$ cat src/rtl/fetch_controller.sv
// fetch_controller: IF-stage fetch sequencer.
// Owns the fetch PC, drives a combinational-read instruction memory, and
// registers each fetched word with its PC into a valid/ready slot for decode.
// Handles decode back-pressure and branch/jump redirects.
// Optional feature macro: FETCH_MISALIGN_TRAP_EN
//   defined   -> a misaligned redirect halts fetch and raises a sticky trap
//   undefined -> misaligned redirect targets are forced to word alignment
module fetch_controller #(
    parameter int              XLEN     = 32,
    parameter logic [XLEN-1:0] RESET_PC = '0
) (
    input  logic            clk,
    input  logic            rst_n,
    output logic [XLEN-1:0] imem_addr,
    input  logic [XLEN-1:0] imem_instr,
    input  logic            redirect_valid,
    input  logic [XLEN-1:0] redirect_pc,
    output logic            out_valid,
    input  logic            out_ready,
    output logic [XLEN-1:0] out_instr,
    output logic [XLEN-1:0] out_pc,
    output logic            misalign_trap,
    output logic [XLEN-1:0] trap_pc
);

    typedef enum logic [1:0] {
        ST_BOOT = 2'd0,
        ST_RUN  = 2'd1,
        ST_HALT = 2'd2
    } state_t;

    // Clears the two byte-offset bits of a word address.
    localparam logic [XLEN-1:0] WORD_MASK = ~{{(XLEN-2){1'b0}}, 2'b11};

    state_t          state_q, state_d;
    logic [XLEN-1:0] pc_q, pc_d;
    logic            valid_q, valid_d;
    logic [XLEN-1:0] instr_q, instr_d;
    logic [XLEN-1:0] opc_q, opc_d;

    logic            redirect_bad;
    logic [XLEN-1:0] redirect_target;

    assign redirect_target = redirect_pc & WORD_MASK;

`ifdef FETCH_MISALIGN_TRAP_EN
    logic            trap_q, trap_d;
    logic [XLEN-1:0] tpc_q, tpc_d;

    assign redirect_bad = redirect_valid && (redirect_pc[1:0] != 2'b00);

    // Sticky trap flag: set by a misaligned redirect, cleared by an aligned one.
    always_comb begin
        trap_d = trap_q;
        tpc_d  = tpc_q;
        if (redirect_valid) begin
            if (redirect_bad) begin
                trap_d = 1'b1;
                tpc_d  = redirect_pc;
            end else begin
                trap_d = 1'b0;
            end
        end
    end

    // Trap flag and offending address registers.
    always_ff @(posedge clk or negedge rst_n) begin
        if (!rst_n) begin
            trap_q <= 1'b0;
            tpc_q  <= '0;
        end else begin
            trap_q <= trap_d;
            tpc_q  <= tpc_d;
        end
    end

    assign misalign_trap = trap_q;
    assign trap_pc       = tpc_q;
`else
    // Misaligned targets are silently aligned, so a redirect never halts.
    assign redirect_bad  = 1'b0;
    assign misalign_trap = 1'b0;
    assign trap_pc       = '0;
`endif

    // Next-state logic: a redirect outranks everything, then stall, then fetch.
    always_comb begin
        state_d = state_q;
        pc_d    = pc_q;
        valid_d = valid_q;
        instr_d = instr_q;
        opc_d   = opc_q;
        if (redirect_valid) begin
            // Any held instruction is dropped; the new PC is fetched next cycle.
            valid_d = 1'b0;
            if (redirect_bad) begin
                state_d = ST_HALT;
            end else begin
                state_d = ST_RUN;
                pc_d    = redirect_target;
            end
        end else begin
            case (state_q)
                ST_BOOT: begin
                    state_d = ST_RUN;
                end
                ST_RUN: begin
                    // Capture unless decode is refusing a held slot.
                    if (!(valid_q && !out_ready)) begin
                        instr_d = imem_instr;
                        opc_d   = pc_q;
                        valid_d = 1'b1;
                        pc_d    = pc_q + XLEN'(4);
                    end
                end
                ST_HALT: begin
                    valid_d = 1'b0;
                end
                default: begin
                    state_d = ST_BOOT;
                    valid_d = 1'b0;
                end
            endcase
        end
    end

    // State, PC and output-slot registers.
    always_ff @(posedge clk or negedge rst_n) begin
        if (!rst_n) begin
            state_q <= ST_BOOT;
            pc_q    <= RESET_PC;
            valid_q <= 1'b0;
            instr_q <= '0;
            opc_q   <= '0;
        end else begin
            state_q <= state_d;
            pc_q    <= pc_d;
            valid_q <= valid_d;
            instr_q <= instr_d;
            opc_q   <= opc_d;
        end
    end

    assign imem_addr = pc_q & WORD_MASK;
    assign out_valid = valid_q;
    assign out_instr = instr_q;
    assign out_pc    = opc_q;

endmodule

$ cat config.mk
export PLATFORM = asap7
export DESIGN_NAME = fetch_controller
export DESIGN_NICKNAME = d
export VERILOG_FILES = /design/src/rtl/fetch_controller.sv
export SDC_FILE = /design/constraint.sdc
export NUM_CORES = 1
export LEC_CHECK = 0
export BUFFER_PORTS_ARGS = -buffer_cell BUFx2_ASAP7_75t_R
export CAP_MARGIN = 20
export CORE_MARGIN = 1.5
export CORE_UTILIZATION = 41
export CORNER = WC
export DETAILED_ROUTE_END_ITERATION = 10
export PLACE_DENSITY_LB_ADDON = 0.12
export SETUP_SLACK_MARGIN = 30.0
export SYNTH_ARGS = -nofsm -noshare
export SYNTH_HDL_FRONTEND = slang
export SYNTH_SLANG_ARGS = --single-unit
$ cat constraint.sdc
# times in ps, capacitances in fF
create_clock -name clk -period 1367 [get_ports clk]
set_input_delay 273.4 -clock clk [delete_from_list [all_inputs] [get_ports clk]]
set_output_delay 273.4 -clock clk [all_outputs]
set_load 0.5 [all_outputs]
==> metrics, run 1 <==
clk_skew about 6.3 ps; largest net degree at the start of global routing 61; M3 WL approximately 750 µm; Final TNS setup 0 ps; critical path class input port to flip-flop; Pwr Density between 1500 and 2000 nW/µm²; DRC viols 0; share of layout cells above drive strength 1 0.4273; clk sinks 94; FFs w/ async S/R, synth 1.000; Seq cells post-synth 94; cts bufs inserted 9; Sw Pwr 0.04459 mW; Port Buffers roughly 160; register share of total power 0.451; CTS max path bufs 2; Synth top area share 0.5003; CP Capture Type flip-flop; hold path cells 1; CTS root buffer BUFx4; R2R Path Start out_valid; Clk Latency, worst-skew pair roughly 96 ps; Hold Startpoint out_valid; CP Data Required Time 1433 ps; Max Fclk ~1400 MHz; Die Y 16.18 µm; Synth area leaders DFFASRHQNx1 (50%), AND2x2 (7.1%), AO21x1 (7.1%), BUFx2 (5.9%), INVx1 (5.8%); hold_buf cts 0; top_reg_cell synth DFFASRHQNx1; Slew Limit Fails 0; Final Cycle Share 0.5411; count of final hold-check violations 0; Avg Vias per Cell about 6.1; post-DR wirelength/cell about 2.0 µm; Setup Fix Bufs, Post-CTS 0; grt total ovfl 0; DP HPWL 1321 µm; fin crit period around 740 ps; P_int approximately 0.11 mW; final cell count without fillers 866; Final Wtd Congestion 0.5361; Ant. Diodes 0; io pins approximately 200; routed wl M4 around 170 µm; Max-slew headroom 0.1739; Synth area leader DFFASRHQNx1; first-pass GRT wire length about 2700 µm; Die W 16.18 µm; crit path max fanout 45; CTS tree done; Clock power frac 0.254; PostCTS Resize Cnt 0; Reg clk slew, reported paths ~40 ps; crit path DAT between 800 and 900 ps; dpl cells 850; Max IR drop VDD ~440 µV; Avg Inst Size Synth roughly 0.14 µm²; row count 48; cell area after synthesis just over 70 µm²; Ys Warns 1; r2r worst-path depth 5; post-route ant nets 0; synth cell count leaders DFFASRHQNx1 (94), INVx1 (94), AND2x2 (58), AO21x1 (58), BUFx2 (58); Net count, final ~830; M2 WL 692 µm; htree depth 3; worst flop-to-flop path endpoint out_pc[27]; startpoint types input port; Worst Hold Class flip-flop to flip-flop; # setup viols final 0; Max Cap Violations 0; Hold Crit Endpoint out_valid; starting DRC count in detailed routing 129; Power, Total around 0.15 mW; vias in the first global route 5,005; Final Util 0.5231; area delta synth->final 24.91%; Min Hold Slack around 93 ps; Seq/Total Area, Yosys 0.5003; Switching Fraction 0.2945; unrepaired setup endpoints after global routing false; status complete, no violations; gr usage total 0.07921; critical path launch point out_ready; Unique masters post-synth 21; Pre-antenna DRT Iters 2; Combinational Power Share 0.295; total number of vias between 5,000 and 6,000; Initial Util 0.4188; r2r setup slk between 700 and 800 ps; static leakage just under 800 nW; routed wire length 1746 µm; Core Area 170.1 µm²; total die area about 260 µm²; worst slew pin tran roughly 260 ps; Synth Instances roughly 520
==> cell type report <==
class / instances / area [µm²]
sequential: 94 / 35.63
clock inverter: 2 / 0.1458
tie: 132 / 5.774
inverter: 94 / 4.112
clock buffer: 14 / 1.648
fill: 957 / 81.09
timing repair buffer: 162 / 11.84
multi-input combinational: 272 / 27.02
tap: 96 / 2.799
==> logic make-up after synthesis <==
kind of cell | share of synthesized area
DFF | 0.5003
and+or+nand+nor | 0.1910
AOI/OAI and AO/OA | 0.1286
xor gates and xnor gates | 0.05977
buffers and inverters | 0.1191
other | 0.001228
==> power groups by stage <==
stage	clock network [mW]	registers [mW]	logic (mW)
final	0.0385	0.0683	0.0446
after global routing	0.0411	0.0688	0.0477
after CTS	0.0390	0.0684	0.0451
after detailed placement	0	0.0699	0.0449
after global placement	0	0.0698	0.0444
after floorplan	0	0.0692	0.0296
==> how the worst max path moves through the flow <==
| stage | depth (start not counted) | slack, ps | to |
|---|---|---|---|
| after detailed placement | 6 | 534 | out_pc[27] |
| after floorplan | 6 | 795 | out_pc[10] |
| after CTS | 6 | 640 | out_pc[27] |
| after global placement | 6 | 544 | out_pc[29] |
| after global routing | 6 | 607 | out_pc[27] |
| final | 6 | 627 | out_pc[27] |
==> metal layers <==
layer	track usage	share of wire	up-vias
M5	0.03556	0.072	2
M7	0	0	-
M3	0.1429	0.43	350
M2	0.1798	0.40	2828
M1	-	-	1943
M6	0	0	0
M4	0.03393	0.10	120
==> cell usage in the layout, fill, tap and decap left out, types with 6 or more instances in the layout <==
cell | netlist | final
BUFx4 | 0 | 10
DFFASRHQNx1 | 94 | 94
TIELOx1 | 1 | 37
OR5x1 | 12 | 12
TIEHIx1 | 1 | 95
XNOR2x2 | 20 | 20
OR2x2 | 40 | 40
OA21x2 | 31 | 31
OR3x1 | 17 | 17
AND2x2 | 58 | 58
OR4x1 | 15 | 15
XNOR2x1 | 6 | 6
AO21x1 | 58 | 58
INVx1 | 94 | 94
BUFx2 | 58 | 163
==> worst max-delay path: stages <==
cell,delay [ps]
BUFx2,21
NOR2x1,27
OR2x2,96
NOR2x1,124
BUFx2,158
OA21x2,73
==> flip-flops by register name, indices dropped and copies added, names as in the netlist <==
name,count
pc_q,30
state_q,1
out_instr,32
out_valid,1
out_pc,30
==> through the flow <==
step	area, µm²	worst slack, ps
finish	88.97	627.3
global route	88.97	607.0
floorplan	76.91	795.1
detailed placement	87.17	533.7
CTS	88.97	639.6
global placement	87.17	544.5
Note: power is estimated with default switching activity, not from simulation.
==> inputs of run 2 (changes only) <==
- ABC_AREA: default -> 1
- clock period: 1367 -> 705 ps (I/O delays scaled with it)
==> run 2 against run 1 <==
Global-route usage about the same; worst setup slack got worse by 390 ps; worst hold slack got worse by 30 ps; sequential share of layout area decreased by 2.7 points; via count increased by 6.4%; core utilization decreased by 0.81 points; clock-buffer cell count decreased by 3; largest cell class unchanged; total power increased by 99%; final area increased by 7.2%.
==> metrics, run 2 <==
crit path DAT around 330 ps; Worst Hold Class input port to flip-flop; Crit-path slowest cell DFFASRHQNx1; routed wire length ~1800 µm; cts bufs inserted 9; largest net degree at the start of global routing 105; hold path cells 2; Initial Util 0.4200; total die area 281.3 µm²; row count 50; share of layout cells above drive strength 1 0.3104; hold_buf cts 0; DRC viols 0; Net count, final about 900; count of final hold-check violations 0; CP Capture Type primary output; Final Cycle Share 0.6642; Clk Latency, worst-skew pair 96 ps; Clock power frac 0.252; commonest non-fill, non-tap cell in the layout BUFx2; Max IR drop VDD roughly 970 µV; Unique masters post-synth 34; Die W between 15 and 20 µm; Synth top area share 0.4582; Core Area between 150 and 200 µm²; vias in the first global route between 5,000 and 6,000; Max-slew headroom 0.1314; startpoint types flip-flop; Avg Inst Size Synth around 0.13 µm²; Setup Fix Bufs, Post-CTS 0; first-pass GRT wire length roughly 2900 µm; Synth Instances slightly below 600; register share of total power 0.444; CTS root buffer BUFx4; Ys Warns 1; fin crit period ~470 ps; Switching Fraction 0.3367; Avg Vias per Cell ~6; r2r worst-path depth 7; cell area after synthesis 77.77 µm²; top_reg_cell synth DFFASRHQNx1; Pre-antenna DRT Iters 3; commonest cells after routing, fill and taps aside BUFx2 (159), INVx1 (99), TIEHIx1 (95); total number of vias about 5,600; Reg clk slew, reported paths 48 ps; Ant. Diodes 0; Min Hold Slack 63.86 ps; most frequent cell after synthesis INVx1; post-route ant nets 0; Seq/Total Area, Yosys 0.4582; CTS tree done; Sw Pwr just over 0.1 mW; Pwr Density approximately 3200 nW/µm²; static leakage around 830 nW; PostCTS Resize Cnt 0; Final Wtd Congestion 0.5493; Slew Limit Fails 0; clk sinks 94; Seq cells post-synth 94; crit-path cells INVx1, BUFx2; Die Y between 15 and 20 µm; Max Cap Violations 0; Largest register FFs 32; io pins 198; critical path class flip-flop to primary output; Final TNS setup 0 ps; Port Buffers around 160; fill cell count between 1,000 and 1,500; Worst path max stage delay about 150 ps; CP Data Required Time around 560 ps; Combinational Power Share 0.304; post-DR wirelength/cell around 2 µm; grt total ovfl 0; Synth area leader DFFASRHQNx1; clk_skew around 6.6 ps; P_int 0.1989 mW; status complete, no violations; # setup viols final 0; area delta synth->final 22.63%; CTS max path bufs 2; unrepaired setup endpoints after global routing false; Max Fclk 2135 MHz; worst slew pin tran roughly 280 ps; starting DRC count in detailed routing 90; crit path max fanout 6; FFs w/ async S/R, synth 1.000; DP HPWL 1400 µm; synth cell count leaders INVx1 (99), DFFASRHQNx1 (94), AO21x1 (79), NOR2x1 (67), BUFx2 (53); htree depth 3; gr usage total 0.07919; Synth area leaders DFFASRHQNx1 (46%), AO21x1 (8.9%), NOR2x1 (7.5%), INVx1 (5.6%), BUFx2 (5.0%)
==> run 2: cell count changes after synthesis, sizes merged, moves of 14 or more <==
| cell | previous run | this run |
|---|---|---|
| NOR2 | 4 | 72 |
| OR2 | 40 | 1 |
| NAND2 | 0 | 36 |
| OA21 | 31 | 1 |
| XNOR2 | 26 | 0 |
| AO21 | 60 | 81 |
| AO22 | 1 | 22 |
| OR3 | 17 | 0 |
| AND2 | 58 | 44 |
| OR4 | 15 | 1 |
==> run 2: layer usage <==
layer,track usage,routed length [µm],share of wire,vias to the layer above
M4,0.03047,176,0.096,123
M7,0,0,0,-
M6,0,0,0,0
M5,0.03335,116,0.063,0
M1,-,-,-,2113
M2,0.1691,693,0.38,2995
M3,0.1557,846,0.46,350
==> run 2: path summary, 6_finish.rpt <==
kind                                  to            from  slack (ps)
min                        out_instr[17]  imem_instr[17]          64
min in group asynchronous  out_instr[26]           rst_n          91
max in group asynchronous      out_pc[4]           rst_n         432
max                        imem_addr[23]        pc_q[23]         237
min reg2reg                    out_pc[8]       out_pc[8]         101
max reg2reg                     pc_q[21]      state_q[0]         260
==> run 2: critical path, delay by kind of cell, from the launching register on <==
kind	cells	cell delay (ps)
buffers and inverters	2	83
flip-flops	1	147
==> run 2: cell families after synthesis <==
group / Yosys count / synth area share
flops: 94 / 0.4582
simple gates: 168 / 0.2079
other cells: 2 / 0.001125
xor+xnor: 12 / 0.02531
buf+inv: 168 / 0.1228
compound gates: 138 / 0.1847
==> run 2: metrics by stage <==
stage	power, mW	worst slack, ps	cell area, µm²	cells	utilization
2_1_floorplan	0.1971	309.4	83.46	712	-
3_3_place_gp	0.2281	156.9	93.56	912	0.5053
3_5_place_dp	0.2292	153.4	93.56	912	0.5053
4_1_cts	0.3043	235.0	95.37	928	0.5150
5_1_grt	0.3150	222.8	95.37	928	0.5150
6_report	0.3011	236.7	95.37	928	0.5150
==> run 2: final cells by class <==
class,count,area (µm²),share of cell area
tie cells,132,5.774,0.06054
clock buffers,11,1.327,0.01391
multi-input cells,318,32.50,0.3408
flip-flops and latches,94,35.63,0.3736
inverters,105,4.695,0.04923
well taps,100,2.916,0.03058
clock inverters,5,0.4811,0.005045
repair buffers,163,12.04,0.1263
==> run 2: power groups by stage <==
stage | Combinational, mW | Sequential [mW] | Clock (mW)
finish | 0.0915 | 0.134 | 0.0759
global route | 0.0981 | 0.135 | 0.0819
CTS | 0.0928 | 0.134 | 0.0776
detailed placement | 0.0922 | 0.137 | 0
global placement | 0.0913 | 0.137 | 0
floorplan | 0.0631 | 0.134 | 0
==> inputs of run 3 (changes only) <==
- ABC_AREA: 1 -> 0
- clock period: 705 -> 479 ps (I/O delays scaled with it)
==> run 3 against run 2 <==
Sequential cell count unchanged; clock-buffer cell count increased by 2; non-clock buffer count increased by 26; total power increased by 41%; final cell count decreased by 3.8%; global-route usage increased by 0.19 points; worst hold slack got worse by 40 ps; die area decreased by 6.9%; largest power group unchanged.
==> metrics, run 3 (same netlist as run 1, synthesis figures left out) <==
startpoint types flip-flop; CP Data Required Time 551 ps; routed wire length between 1500 and 2000 µm; commonest non-fill, non-tap cell in the layout BUFx2; Initial Util 0.4188; vias in the first global route just over 5,000; total die area between 200 and 300 µm²; htree depth 3; Max Cap Violations 0; Largest register FFs 32; static leakage slightly above 800 nW; post-route ant nets 0; Port Buffers roughly 160; r2r setup slk 4 ps; CTS max path bufs 2; Min Hold Slack 23.52 ps; Die W approximately 16 µm; Ant. Diodes 0; clk sinks 94; DP HPWL about 1400 µm; post-DR wirelength/cell 1.970 µm; M3 WL 806 µm; grt total ovfl 0; worst flop-to-flop path endpoint pc_q[31]; CTS tree done; largest net degree at the start of global routing between 50 and 60; CP Capture Type flip-flop; DP Worst Slack around 2.8 ps; unrepaired setup endpoints after global routing true; critical path endpoint pc_q[31]; Slew Limit Fails 0; Final WS setup between 4 and 5 ps; fin crit period between 400 and 500 ps; Core Area between 150 and 200 µm²; Placed Area approximately 90 µm²; area delta synth->final 28.13%; most frequent CP cell OR5x1; gr usage total 0.08111; Top Usage Layer GRT M2; total number of vias roughly 5,400; hold_buf cts 0; count of final hold-check violations 0; r2r worst-path depth 6; clk_skew 7.110 ps; routed wl M4 approximately 170 µm; Worst path max stage delay 98 ps; Net count, final 860; Avg Vias per Cell slightly above 6; first-pass GRT wire length roughly 2700 µm; R2R Path Start pc_q[6]; crit path max fanout 5; M2 WL roughly 680 µm; final cell count without fillers approximately 890; Clk Latency, worst-skew pair about 96 ps; Reg clk slew, reported paths 41 ps; Final Wtd Congestion approximately 0.54; status complete, no violations; critical path launch point pc_q[6]; Final TNS setup 0 ps; Final Cell Area roughly 91 µm²; Final Cycle Share 0.9912; Max-slew headroom 0.4197; CTS root buffer BUFx4; routing usage on M3 0.1568; row count 48; commonest cells after routing, fill and taps aside BUFx2 (181), TIEHIx1 (95), INVx1 (94), DFFASRHQNx1 (94); dpl cells around 870; DRC viols 0; Die Y ~16 µm; crit path DAT roughly 550 ps; worst slew pin tran 185.7 ps; cts bufs inserted 9; # setup viols final 0; M2 GRT Util 0.1825; Crit-path slowest cell DFFASRHQNx1; M4 Use GR 0.02723; Max IR drop VDD about 1300 µV; io pins around 200; Worst Hold Class input port to async pin; Pre-antenna DRT Iters 3; Max Fclk ~2100 MHz; Pwr Density 4649 nW/µm²; crit-path cells OR5x1, BUFx3, OR5x1, OR4x1, XNOR2x2, OA21x2; critical path class flip-flop to flip-flop; share of layout cells above drive strength 1 0.4479; starting DRC count in detailed routing ~160
run 3: cell types whose count changed in the layout (fill, tap and decap cells not counted), sizes merged, moves of 21 or more:
| cell | change |
|---|---|
| XNOR2 | +26 |
| BUF | +28 |
| AO22 | -21 |
| OA21 | +30 |
| OR2 | +39 |
| NOR2 | -68 |
| AO21 | -21 |
| NAND2 | -36 |
run 3: how the worst min path moves through the flow:
stage                   startpoint            end  slack (ps)
finish                       rst_n  out_instr[19]          24
floorplan                    rst_n   out_instr[0]          68
detailed placement       out_valid      out_valid          96
CTS                 imem_instr[19]  out_instr[19]          21
global placement         out_valid      out_valid          93
global route        imem_instr[15]  out_instr[15]          16
run 3: layout make-up:
type	instances	area, µm²
Sequential cell	94	35.63
Tap cell	96	2.799
Inverter	94	4.112
Clock buffer	13	1.312
Clock inverter	3	0.2333
Fill cell	990	78.80
Multi-Input combinational cell	272	27.03
Timing Repair Buffer	189	14.36
Tie cell	132	5.774
run 3: layer usage:
metal | part of all wire | vias to the layer above
M6 | 0 | 0
M5 | 0.060 | 0
M2 | 0.39 | 2907
M4 | 0.096 | 118
M3 | 0.46 | 380
M7 | 0 | -
M1 | - | 1996
run 3: what timing repair did:
action,in CTS,in global routing
setup endpoints to repair,13,11
gates cloned,0,0
setup buffers,2,1
pin swaps,4,5
gates resized for setup,2,0
run 3: critical path, delay by kind of cell (launching register included):
family / cells / cell delay (ps)
AND/OR/NAND/NOR: 3 / 238
XOR/XNOR: 1 / 45
buffers and inverters: 1 / 41
flip-flops: 1 / 98
AO/OA/AOI/OAI: 1 / 30
run 3: metrics by stage:
stage            util  power [mW]
6_report       0.5366      0.4242
5_1_grt        0.5366      0.4430
4_1_cts        0.5362      0.4289
3_5_place_dp   0.5261      0.3311
3_3_place_gp   0.5261      0.3294
2_1_floorplan       -      0.2806
run 3: power by group:
| part | switching [mW] | internal [mW] |
|---|---|---|
| Sequential | 0.00968 | 0.182 |
| Clock | 0.0590 | 0.0389 |
| Combinational | 0.0594 | 0.0741 |
| Total | 0.128 | 0.295 |
